==> config.mk <==
export PLATFORM = ihp-sg13g2
export DESIGN_NAME = pc_sequencer
export DESIGN_NICKNAME = d
export VERILOG_FILES = /design/src/rtl/pc_seq_pkg.sv /design/src/rtl/edge_detect.sv /design/src/rtl/pc_sequencer.sv
export SDC_FILE = /design/constraint.sdc
export NUM_CORES = 1
export LEC_CHECK = 0
export BUFFER_PORTS_ARGS = -buffer_cell sg13g2_buf_2
export CAP_MARGIN = 25
export CORE_UTILIZATION = 42
export CTS_CLUSTER_DIAMETER = 120
export DETAILED_ROUTE_END_ITERATION = 10
export PLACE_DENSITY_LB_ADDON = 0.3
export REMOVE_ABC_BUFFERS = 1
export SYNTH_ARGS = -nofsm -noshare
export SYNTH_HDL_FRONTEND = slang
export SYNTH_SLANG_ARGS = --single-unit
==> constraint.sdc <==
create_clock -name clk -period 2.5 [get_ports clk]
set_input_delay 0.5 -clock clk [delete_from_list [all_inputs] [get_ports clk]]
set_output_delay 0.5 -clock clk [all_outputs]
set_load 0.005 [all_outputs]
==> src/rtl/pc_seq_pkg.sv <==
// Shared types and defaults for the program-counter sequencer.
// FSM state encoding is fixed because debug displays decode state_o directly.
package pc_seq_pkg;

    localparam int DEF_ADDR_W = 8;
    localparam int DEF_CNT_W  = 16;
    localparam int STATE_W    = 3;

    typedef enum logic [STATE_W-1:0] {
        ST_IDLE  = 3'd0,
        ST_RUN   = 3'd1,
        ST_STEP  = 3'd2,
        ST_HALT  = 3'd3,
        ST_BREAK = 3'd4
    } state_t;

endpackage

==> src/rtl/edge_detect.sv <==
// Registered rising-edge pulse generator with asynchronous active-low reset.
// The first clock after reset only arms the detector, so a level held high through reset makes no pulse.
module edge_detect (
    input  logic clk,
    input  logic rst_n,
    input  logic i_sig,
    output logic o_pulse
);

    logic r_armed;
    logic r_prev;
    logic r_pulse;

    always_ff @(posedge clk or negedge rst_n) begin
        if (!rst_n) begin
            r_armed <= 1'b0;
            r_prev  <= 1'b0;
            r_pulse <= 1'b0;
        end else begin
            r_armed <= 1'b1;
            r_prev  <= i_sig;
            r_pulse <= i_sig & ~r_prev & r_armed;
        end
    end

    assign o_pulse = r_pulse;

endmodule

==> src/rtl/pc_sequencer.sv <==
// Program-counter sequencer: run/step/stop/halt/clear control, jump/branch next-PC and retired counter.
// Optional breakpoint support is enabled with the PC_SEQ_BREAKPOINT_EN macro.
module pc_sequencer
    import pc_seq_pkg::*;
#(
    parameter int                ADDR_W     = DEF_ADDR_W,
    parameter logic [ADDR_W-1:0] RESET_ADDR = '0,
    parameter int                CNT_W      = DEF_CNT_W
) (
    input  logic               clk,
    input  logic               rst_n,
    input  logic               tick_i,
    input  logic               run_i,
    input  logic               step_i,
    input  logic               stop_i,
    input  logic               clear_i,
    input  logic               halt_i,
    input  logic               jump_i,
    input  logic [ADDR_W-1:0]  jump_addr_i,
    input  logic               branch_i,
    input  logic               zero_i,
    input  logic [ADDR_W-1:0]  br_off_i,
    input  logic [ADDR_W-1:0]  bp_addr_i,
    input  logic               bp_en_i,
    output logic [ADDR_W-1:0]  pc_o,
    output logic [ADDR_W-1:0]  pc_plus1_o,
    output logic [STATE_W-1:0] state_o,
    output logic [CNT_W-1:0]   retired_o,
    output logic               halted_o,
    output logic               at_bp_o
);

    state_t              r_state;
    state_t              w_state_nxt;
    logic [ADDR_W-1:0]   r_pc;
    logic [CNT_W-1:0]    r_retired;
    logic                r_halted;
    logic                r_at_bp;
    logic                w_run_edge;
    logic                w_step_edge;
    logic                w_advance;
    logic                w_bp_hit;
    logic [ADDR_W-1:0]   w_pc_plus1;
    logic [ADDR_W-1:0]   w_next_pc;

    edge_detect u_run_edge (
        .clk     (clk),
        .rst_n   (rst_n),
        .i_sig   (run_i),
        .o_pulse (w_run_edge)
    );

    edge_detect u_step_edge (
        .clk     (clk),
        .rst_n   (rst_n),
        .i_sig   (step_i),
        .o_pulse (w_step_edge)
    );

    // Address arithmetic wraps naturally at ADDR_W bits.
    assign w_pc_plus1 = r_pc + ADDR_W'(1);
    assign w_next_pc  = jump_i              ? jump_addr_i :
                        (branch_i & zero_i) ? (w_pc_plus1 + br_off_i) :
                                              w_pc_plus1;

`ifdef PC_SEQ_BREAKPOINT_EN
    assign w_bp_hit = bp_en_i && (w_next_pc == bp_addr_i);
`else
    logic w_unused_bp;
    assign w_unused_bp = &{1'b0, bp_addr_i, bp_en_i};
    assign w_bp_hit    = 1'b0;
`endif

    always_comb begin
        w_state_nxt = r_state;
        w_advance   = 1'b0;
        if (clear_i) begin
            w_state_nxt = ST_IDLE;
        end else begin
            case (r_state)
                ST_IDLE, ST_BREAK: begin
                    if (w_run_edge) begin
                        w_state_nxt = ST_RUN;
                    end else if (w_step_edge) begin
                        w_state_nxt = ST_STEP;
                    end
                end
                ST_RUN: begin
                    if (stop_i) begin
                        w_state_nxt = ST_IDLE;
                    end else if (tick_i) begin
                        if (halt_i) begin
                            w_state_nxt = ST_HALT;
                        end else begin
                            w_advance = 1'b1;
                            if (w_bp_hit) begin
                                w_state_nxt = ST_BREAK;
                            end
                        end
                    end
                end
                ST_STEP: begin
                    if (stop_i) begin
                        w_state_nxt = ST_IDLE;
                    end else if (tick_i) begin
                        if (halt_i) begin
                            w_state_nxt = ST_HALT;
                        end else begin
                            w_advance   = 1'b1;
                            w_state_nxt = ST_IDLE;
                        end
                    end
                end
                ST_HALT: begin
                    w_state_nxt = ST_HALT;
                end
                default: begin
                    w_state_nxt = ST_IDLE;
                end
            endcase
        end
    end

    always_ff @(posedge clk or negedge rst_n) begin
        if (!rst_n) begin
            r_state   <= ST_IDLE;
            r_pc      <= RESET_ADDR;
            r_retired <= '0;
            r_halted  <= 1'b0;
            r_at_bp   <= 1'b0;
        end else begin
            r_state  <= w_state_nxt;
            // Decode the next state so the flags line up with state_o.
            r_halted <= (w_state_nxt == ST_HALT);
            r_at_bp  <= (w_state_nxt == ST_BREAK);
            if (clear_i) begin
                r_pc      <= RESET_ADDR;
                r_retired <= '0;
            end else if (w_advance) begin
                r_pc <= w_next_pc;
                if (r_retired != {CNT_W{1'b1}}) begin
                    r_retired <= r_retired + CNT_W'(1);
                end
            end
        end
    end

    assign pc_o       = r_pc;
    assign pc_plus1_o = w_pc_plus1;
    assign state_o    = r_state;
    assign retired_o  = r_retired;
    assign halted_o   = r_halted;
    assign at_bp_o    = r_at_bp;

endmodule

# --- Word-level counts from Yosys, hierarchy flattened ---
# Index checks and enable logic that the tools add are counted.
totals:
  output_inout_bits: 37
  ff_bits: 34
  word_cells: 55
classes:
  mux: 22
  addsub: 3
  n_reduce_logical: 6
  eq_ne: 7
  bitwise_logic: 7
ops:
  columns: ["operator", "n"]
  rows:
  - ["$mux W16", 3]
  - ["$mux W8", 4]
  - ["$mux W3", 8]
  - ["$add A16 B1 Y16 const B", 1]
  - ["$ne A16 B16 Y1 const B", 1]
  - ["$pmux W3 S4", 1]
  - ["$eq A3 B2 Y1 const B", 3]
  - ["$add A8 B1 Y8 const B", 1]
  - ["$add A8 B8 Y8", 1]
  - ["$eq A3 B3 Y1 const B", 2]
  - ["$and A1 B1 Y1", 5]
  - ["$mux W1", 5]
  - ["$reduce_bool A2 Y1", 2]
  - ["$reduce_or A2 Y1", 2]
  - ["$eq A3 B1 Y1 const B", 1]
  - ["$logic_not A3 Y1", 1]
  - ["$mux W2", 1]
  - ["$not A1 Y1", 2]
  - ["$reduce_and A2 Y1", 1]

# --- Depth between registers and ports, before layout ---
# Gate-level depths: netlist (run 1).
depth:
  depth_word: 7
  ltp_mapped: 11
  ltp_nobuf: 10

# --- By module ---
# Synthesis (run 1) repeated with hierarchy kept, for this count alone.
hier_totals:
  cells_unflattened: 264
  hier_area_um2: 3958.9
modules_own_cells:
  columns: ["module", "cells_each", "instances", "area_per_inst_um2", "seq_area_each_um2"]
  rows:
  - ["pc_sequencer", 252, 1, 3610.6, 1371.7]
  - ["edge_detect", 6, 2, 174.2, 147.0]

# --- Least setup slack after synthesis (run 1) ---
# Ideal clock, no wire load.
synth_path:
  path_type: "input-to-reg"
  startpoint: "input br_off_i[1]"
  endpoint: "register r_pc[7] (netlist: pc_o[7])"
  path_slack_ns: 0.410
  arrival_ns: 1.963
  path_stages: 10
  setup_ns: 0.127
  t_required_ns: 2.373
  path_cell_list: "o21ai_1 -> and2_1 -> a221oi_1 -> a22oi_1 -> nor4_2 -> nor3_1 -> nor4_1 -> mux2_1 -> xnor2_1 -> o21ai_1"
synth_between:
  elab_chain_cells: 5
synth_rtl:
  columns: ["element", "line_no", "text"]
  rows:
  - ["from (decl)", "pc_sequencer.sv:22", "input logic [ADDR_W-1:0] br_off_i,"]
  - ["$add A8 B8 Y8", "pc_sequencer.sv:63", "(branch_i & zero_i) ? (w_pc_plus1 + br_off_i) :"]
  - ["$mux W8", "pc_sequencer.sv:63", null]
  - ["$mux W8", "pc_sequencer.sv:62", "assign w_next_pc = jump_i ? jump_addr_i :"]
  - ["$mux W8", "pc_sequencer.sv:139", "end else if (w_advance) begin"]
  - ["$mux W8", "pc_sequencer.sv:136", "if (clear_i) begin"]
  - ["to (signal assigned)", "pc_sequencer.sv:140", "r_pc <= w_next_pc;"]
  - ["to (decl)", "pc_sequencer.sv:35", "logic [ADDR_W-1:0] r_pc;"]
# Every way passes these cells. The select of a mux whose other input is x is not followed.
# A chain may end at the register's enable or synchronous reset.

# --- Worst setup path in the final report (run 1) ---
layout_path:
  startpoint: "register r_pc[1] (netlist: pc_o[1])"
  endpoint: "output pc_plus1_o[6]"
layout_between:
  elab_chain_cells: 1
layout_rtl:
  columns: ["element", "line_no", "text"]
  rows:
  - ["$add A8 B1 Y8", "pc_sequencer.sv:61", "assign w_pc_plus1 = r_pc + ADDR_W'(1);"]
  - ["to (decl)", "pc_sequencer.sv:26", "output logic [ADDR_W-1:0] pc_plus1_o,"]
# Every way passes these cells.

==> results of run 1 <==
## routing by layer
| metal | global-route usage, % | up-vias | wire [µm] |
|---|---|---|---|
| Metal5 | 0 | - | 0 |
| Metal4 | 0 | 0 | 22 |
| Metal3 | 10.53 | 6 | 3384 |
| Metal2 | 14.96 | 790 | 3792 |
| Metal1 | - | 1025 | - |
## worst paths after layout
path	start	endpoint	slack (ps)	depth (start not counted)
worst min register to register	u_step_edge.r_armed$_DFF_PN0_	u_step_edge.o_pulse$_DFF_PN0_	270	1
min in group asynchronous	rst_n	retired_o[5]$_DFFE_PN0P_	510	1
worst max-delay path	pc_o[1]$_DFFE_PN0P_	pc_plus1_o[6]	430	8
max in group asynchronous	rst_n	u_run_edge.o_pulse$_DFF_PN0_	1530	3
worst min-delay path	u_step_edge.r_armed$_DFF_PN0_	u_step_edge.o_pulse$_DFF_PN0_	270	1
worst max register to register	pc_o[1]$_DFFE_PN0P_	pc_o[7]$_DFFE_PN0P_	450	11
## stage by stage
step                      worst slack (ps)  cells  util (%)
after floorplan                      403.2    240         -
after global placement               278.1    318     50.45
after detailed placement             223.5    318     50.45
after CTS                            433.1    334     52.42
after global routing                 194.2    334     52.42
final                                427.1    334     52.42
## synth_stat cells, drive strengths merged
| library cell | number |
|---|---|
| a221oi | 5 |
| nand3b | 2 |
| nand2b | 3 |
| tiehi | 1 |
| a22oi | 3 |
| and2 | 9 |
| dfrbpq | 33 |
| xor2 | 10 |
| xnor2 | 19 |
| or2 | 1 |
| nor4 | 4 |
| nand3 | 5 |
| mux2 | 2 |
| a21oi | 18 |
| and4 | 1 |
| or3 | 2 |
| nand2 | 23 |
| inv | 16 |
| mux4 | 1 |
| nor3 | 9 |
| nor2 | 40 |
| and3 | 5 |
| nor2b | 6 |
| o21ai | 17 |
| nand4 | 5 |
| buf | 10 |
## power by group through the flow
stage	registers (mW)	logic, mW	clock network (mW)
3_5_place_dp	0.730	0.0760	0
4_1_cts	0.722	0.0763	0.279
6_report	0.722	0.0757	0.269
2_1_floorplan	0.731	0.0318	0
5_1_grt	0.722	0.0852	0.301
3_3_place_gp	0.730	0.0748	0
## layout make-up
type / instances / area (µm²) / area share [%]
tie cells: 1 / 7.258 / 0.1622
repair buffers: 78 / 680.4 / 15.21
multi-input cells: 190 / 1914 / 42.78
clock buffers: 9 / 130.6 / 2.920
inverters: 16 / 87.09 / 1.946
flip-flops and latches: 33 / 1617 / 36.13
clock inverters: 7 / 38.10 / 0.8516
## critical path: stages, from the launching register on
cell and delay (ps):
dfrbpq_1 220, buf_1 150, nand3_1 190, nor2_1 230, and2_1 170, nand2_1 90, xnor2_1 160, inv_1 60
buf_2 80
## cell families (layout without fill, tap and decap cells)
kind of cell	count (synthesis)	after routing	share of synthesized area, %
buffers and inverters	26	110	5.752
AO/OA/AOI/OAI	43	43	11.26
XOR/XNOR	29	29	11.21
flip-flops	33	33	43.07
AND/OR/NAND/NOR	115	115	26.54
multiplexers	3	3	1.982
other	1	1	0.1933
## state kept, by name (all words and copies together) (netlist names)
signal	count
state_o	2
u_run_edge.r_prev	1
u_run_edge.o_pulse	1
u_step_edge.r_armed	1
u_step_edge.o_pulse	1
at_bp_o	1
u_step_edge.r_prev	1
retired_o	16
halted_o	1
pc_o	8
==> out/metrics.cfg, run 1 <==
[logic_synthesis]
syn_area_per_cell_um2=15.02
netlist_top_cells_area=dfrbpq_1 (43%), nor2_1 (7.7%), xnor2_1 (7.3%)
ys_seq_area_share_pct=43.07
synthDominantCellAreaShare_pct=43.07
syn_inst=250
synth_seq_cells=33
yosysTopAreaCell=dfrbpq_1
syn_area_um2=3754
yosys_warnings=1
yosys.cell_types.count=30

[timing]
clock_skew_ps=2.694
slew_viol_final=0
slew_headroom_pct=85.96
fin_crit_sh_pct=82.92
whs_ps=272.4
hold_viol_final=0
setup_viol=0
drv_fanout=0
fmax_ghz=0.4824
rsz0062_at_grt=no
tightestPinTransition_ps=352.1
fin_setup_tns_ps=0
period_needed_ps=2073

[die]
taps=0
die_w_um=129.5
io_pins=73
initial_core_util_pct=43.98
coreArea_um2=8535
die-height_um=129.5
rows=24
dieArea_um2=16780

[final_layout]
area_growth_pct=19.19
final_cell_mix=buf_2 (63), nor2_1 (40), dfrbpq_1 (33), inv_1 (23), nand2_1 (23)
final_common_cell=buf_2
final_cell_area_um2=4474
layout-drive-gt1-share_pct=22.16
fill_cells=537
layout.nets=365
antenna_cells=0

[cts]
numCtsBuffers=9
cts_setup_buffers=0
cts_tree=done
clkTransAtPathRegs_ps=40
htreeDepth=3
clk_latency_ps=220
root_buffer=buf_4
clock-sinks=33
clockBufferDepth=2
postCtsResizedCells=0
ctsHoldBuffers=0

[pwr]
clkPwrFrac_pct=25.2
cellLeakagePower_nw=267.4
p_switching_mw=0.1743
switching_share_pct=16.33
p_comb_share_pct=7.1
p_total_mw=1.067
p_int_mw=0.8927
power_density_nw_per_um2=238.5
p_seq_share_pct=67.7
vdd_ir_drop_max_mv=1.826

[global_routing]
grt_max_degree=9
antenna_found_initial=0
overflow=0
grt_pass1_vias=1972
grt_pass1_wl_um=11610
grt_usage_pct=6.249

[critical_path]
path_class=flip-flop to primary output
critical_path_required_ps=2000
arrival_ps=1570
critPathLaunchType=flip-flop
endpoint_kind=primary output
critPathMaxFanout=6

[drt]
wire_per_inst_um=21.56
dr.pass1.iters=4
ant_nets=0
viasPerCell=5.452
wirelength_um=7200
vias=1821
route.detailed.drc=0
drtIter0Drc=79

[status]
status=finished, final reports clean

[placement]
hpwl_um=5790
gp_congestion=0.5194
portBuffers=63
placed_area_um2=4306

[worst_hold_path]
min_path_type=flip-flop to flip-flop

[run]
maxCapViolCount=0

No activity file was read; power rests on OpenSTA's default activity.
==> run 2: changes to the inputs <==
==> constraint.sdc (replaced) <==
create_clock -name clk -period 2.15 [get_ports clk]
set_input_delay 0.43 -clock clk [delete_from_list [all_inputs] [get_ports clk]]
set_output_delay 0.43 -clock clk [all_outputs]
set_load 0.005 [all_outputs]
==> run 2 against run 1 <==
Against the previous run:
- sequential cell count is the same
- sequential power is 16% higher
- wire length grew 4.2%
- sequential share of layout area decreased by 0.35 points
- global-route usage grew 0.12 points
- combinational power up 18%
- cell count is 1.8% higher
- clock skew grew 2.2 ps
- hold slack gained 9.2 ps
- largest power group unchanged
==> out/metrics.cfg, run 2 (same netlist as run 1, synthesis figures left out) <==
[final_layout]
final_cell_mix=buf_2 (63), nor2_1 (40), dfrbpq_1 (33), inv_1 (23), nand2_1 (23)
final_common_cell=buf_2
layout-drive-gt1-share_pct=21.76  ; -0.39 points
utilization_pct=52.93  ; +0.51 points
final_cell_area_um2=4518  ; +0.97%
layout.nets=371  ; +1.6%
largest_reg_flops=16  ; unchanged
area_growth_pct=20.35
final_cells=340  ; +1.8%
antenna_cells=0  ; unchanged

[critical_path]
r2r_slack_ps=300  ; -150 ps
arrival_ps=1470  ; -100 ps
critPathMaxFanout=7  ; +1
cpPeakStageDelay_ps=250  ; +20 ps
critPathSlowestCell=dfrbpq_1
path_class=flip-flop to primary output
critPathLaunchType=flip-flop
endpoint_kind=primary output
cp_cell_sequence=nand3_1 > nor2_1 > buf_1 > and2_1 > nand2_1 > xnor2_1 > inv_1 > buf_2
critical_path_required_ps=1720  ; -280 ps

[timing]
slew_viol_final=0  ; unchanged
setup_viol=0  ; unchanged
rsz0062_at_grt=no
slew_headroom_pct=86.19  ; +0.24 points
fin_setup_tns_ps=0  ; unchanged
drv_fanout=0  ; unchanged
period_needed_ps=1899
hold_viol_final=0  ; unchanged
whs_ps=281.6  ; +9.173 ps
finalWorstSetupSlack_ps=251.4  ; -175.6 ps
fin_crit_sh_pct=88.30
tightestPinTransition_ps=346.2  ; -5.894 ps
fmax_ghz=0.5267
clock_skew_ps=4.925  ; +2.231 ps

[drt]
vias=1841  ; +1.1%
viasPerCell=5.415  ; -0.69%
ant_nets=0  ; unchanged
drtIter0Drc=69  ; -13%
dr.pass1.iters=4  ; unchanged
wirelength_um=7501  ; +4.2%
wire_per_inst_um=22.06  ; +2.3%
route.detailed.drc=0  ; unchanged

[global_routing]
antenna_found_initial=0  ; unchanged
overflow=0  ; unchanged
grt_pass1_vias=1923  ; -2.5%
grt_pass1_wl_um=11730  ; +1.1%
grt_usage_pct=6.367  ; +0.12 points
grt_max_degree=9  ; unchanged

[die]
taps=0  ; unchanged
initial_core_util_pct=43.98  ; unchanged
dieArea_um2=16780  ; unchanged
die_w_um=129.5  ; unchanged
rows=24  ; unchanged
die-height_um=129.5  ; unchanged
io_pins=73  ; unchanged
coreArea_um2=8535  ; unchanged

[cts]
clkTransAtPathRegs_ps=40  ; about the same
cts_setup_buffers=0  ; unchanged
htreeDepth=3  ; unchanged
cts_tree=done
numCtsBuffers=9  ; unchanged
clockBufferDepth=2  ; unchanged
ctsHoldBuffers=0  ; unchanged
clk_latency_ps=220  ; about the same
clock-sinks=33  ; unchanged
postCtsResizedCells=0  ; unchanged
root_buffer=buf_4

[status]
status=finished, final reports clean

[run]
maxCapViolCount=0  ; unchanged

[placement]
pre_cts_slack_ps=43.09  ; -180.4 ps
placedCellCount=324  ; +1.9%
portBuffers=63  ; unchanged
gp_congestion=0.5200  ; +0.12%
placed_area_um2=4349  ; +1.0%
hpwl_um=6004  ; +3.7%

[pwr]
cellLeakagePower_nw=263.7  ; -1.4%
power_density_nw_per_um2=275.3  ; +15%
p_total_mw=1.244  ; +17%
vdd_ir_drop_max_mv=1.673  ; -8.4%

[worst_hold_path]
min_path_type=flip-flop to flip-flop

## run 2: path summary, 6_finish.rpt
| path | from | to | cells after the start |
|---|---|---|---|
| min in group asynchronous | rst_n | retired_o[9]$_DFFE_PN0P_ | 1 |
| min reg2reg | u_step_edge.r_armed$_DFF_PN0_ | u_step_edge.o_pulse$_DFF_PN0_ | 1 |
| max | pc_o[1]$_DFFE_PN0P_ | pc_plus1_o[6] | 8 |
| min | u_step_edge.r_armed$_DFF_PN0_ | u_step_edge.o_pulse$_DFF_PN0_ | 1 |
| max in group asynchronous | rst_n | at_bp_o$_DFF_PN0_ | 2 |
| max reg2reg | pc_o[1]$_DFFE_PN0P_ | pc_o[7]$_DFFE_PN0P_ | 11 |
## run 2: metal layers
metal / GRT usage (%) / routed length (µm) / part of all wire (%)
Metal4: 0 / 33 / 0.44
Metal3: 11.06 / 3553 / 47
Metal5: 0 / 0 / 0
Metal2: 14.81 / 3914 / 52
## run 2: area by class of cell
type / count / area, µm²
Inverter: 16 / 87.09
Clock buffer: 9 / 130.6
Clock inverter: 7 / 38.10
Multi-Input combinational cell: 190 / 1914
Timing Repair Buffer: 84 / 723.9
Fill cell: 530 / 4017
Tie cell: 1 / 7.258
Sequential cell: 33 / 1617
## run 2: power breakdown
group	total, mW	switching (mW)	internal [mW]
Clock	0.314	0.151	0.163
Combinational	0.0896	0.0496	0.0400
Sequential	0.840	0.00417	0.836
Total	1.24	0.205	1.04
## run 2: worst max-delay path, delay by kind of cell, from the launching register on
kind | cells | cell delay (ps)
xor gates and xnor gates | 1 | 160
buffers and inverters | 3 | 270
DFF | 1 | 250
and+or+nand+nor | 4 | 560
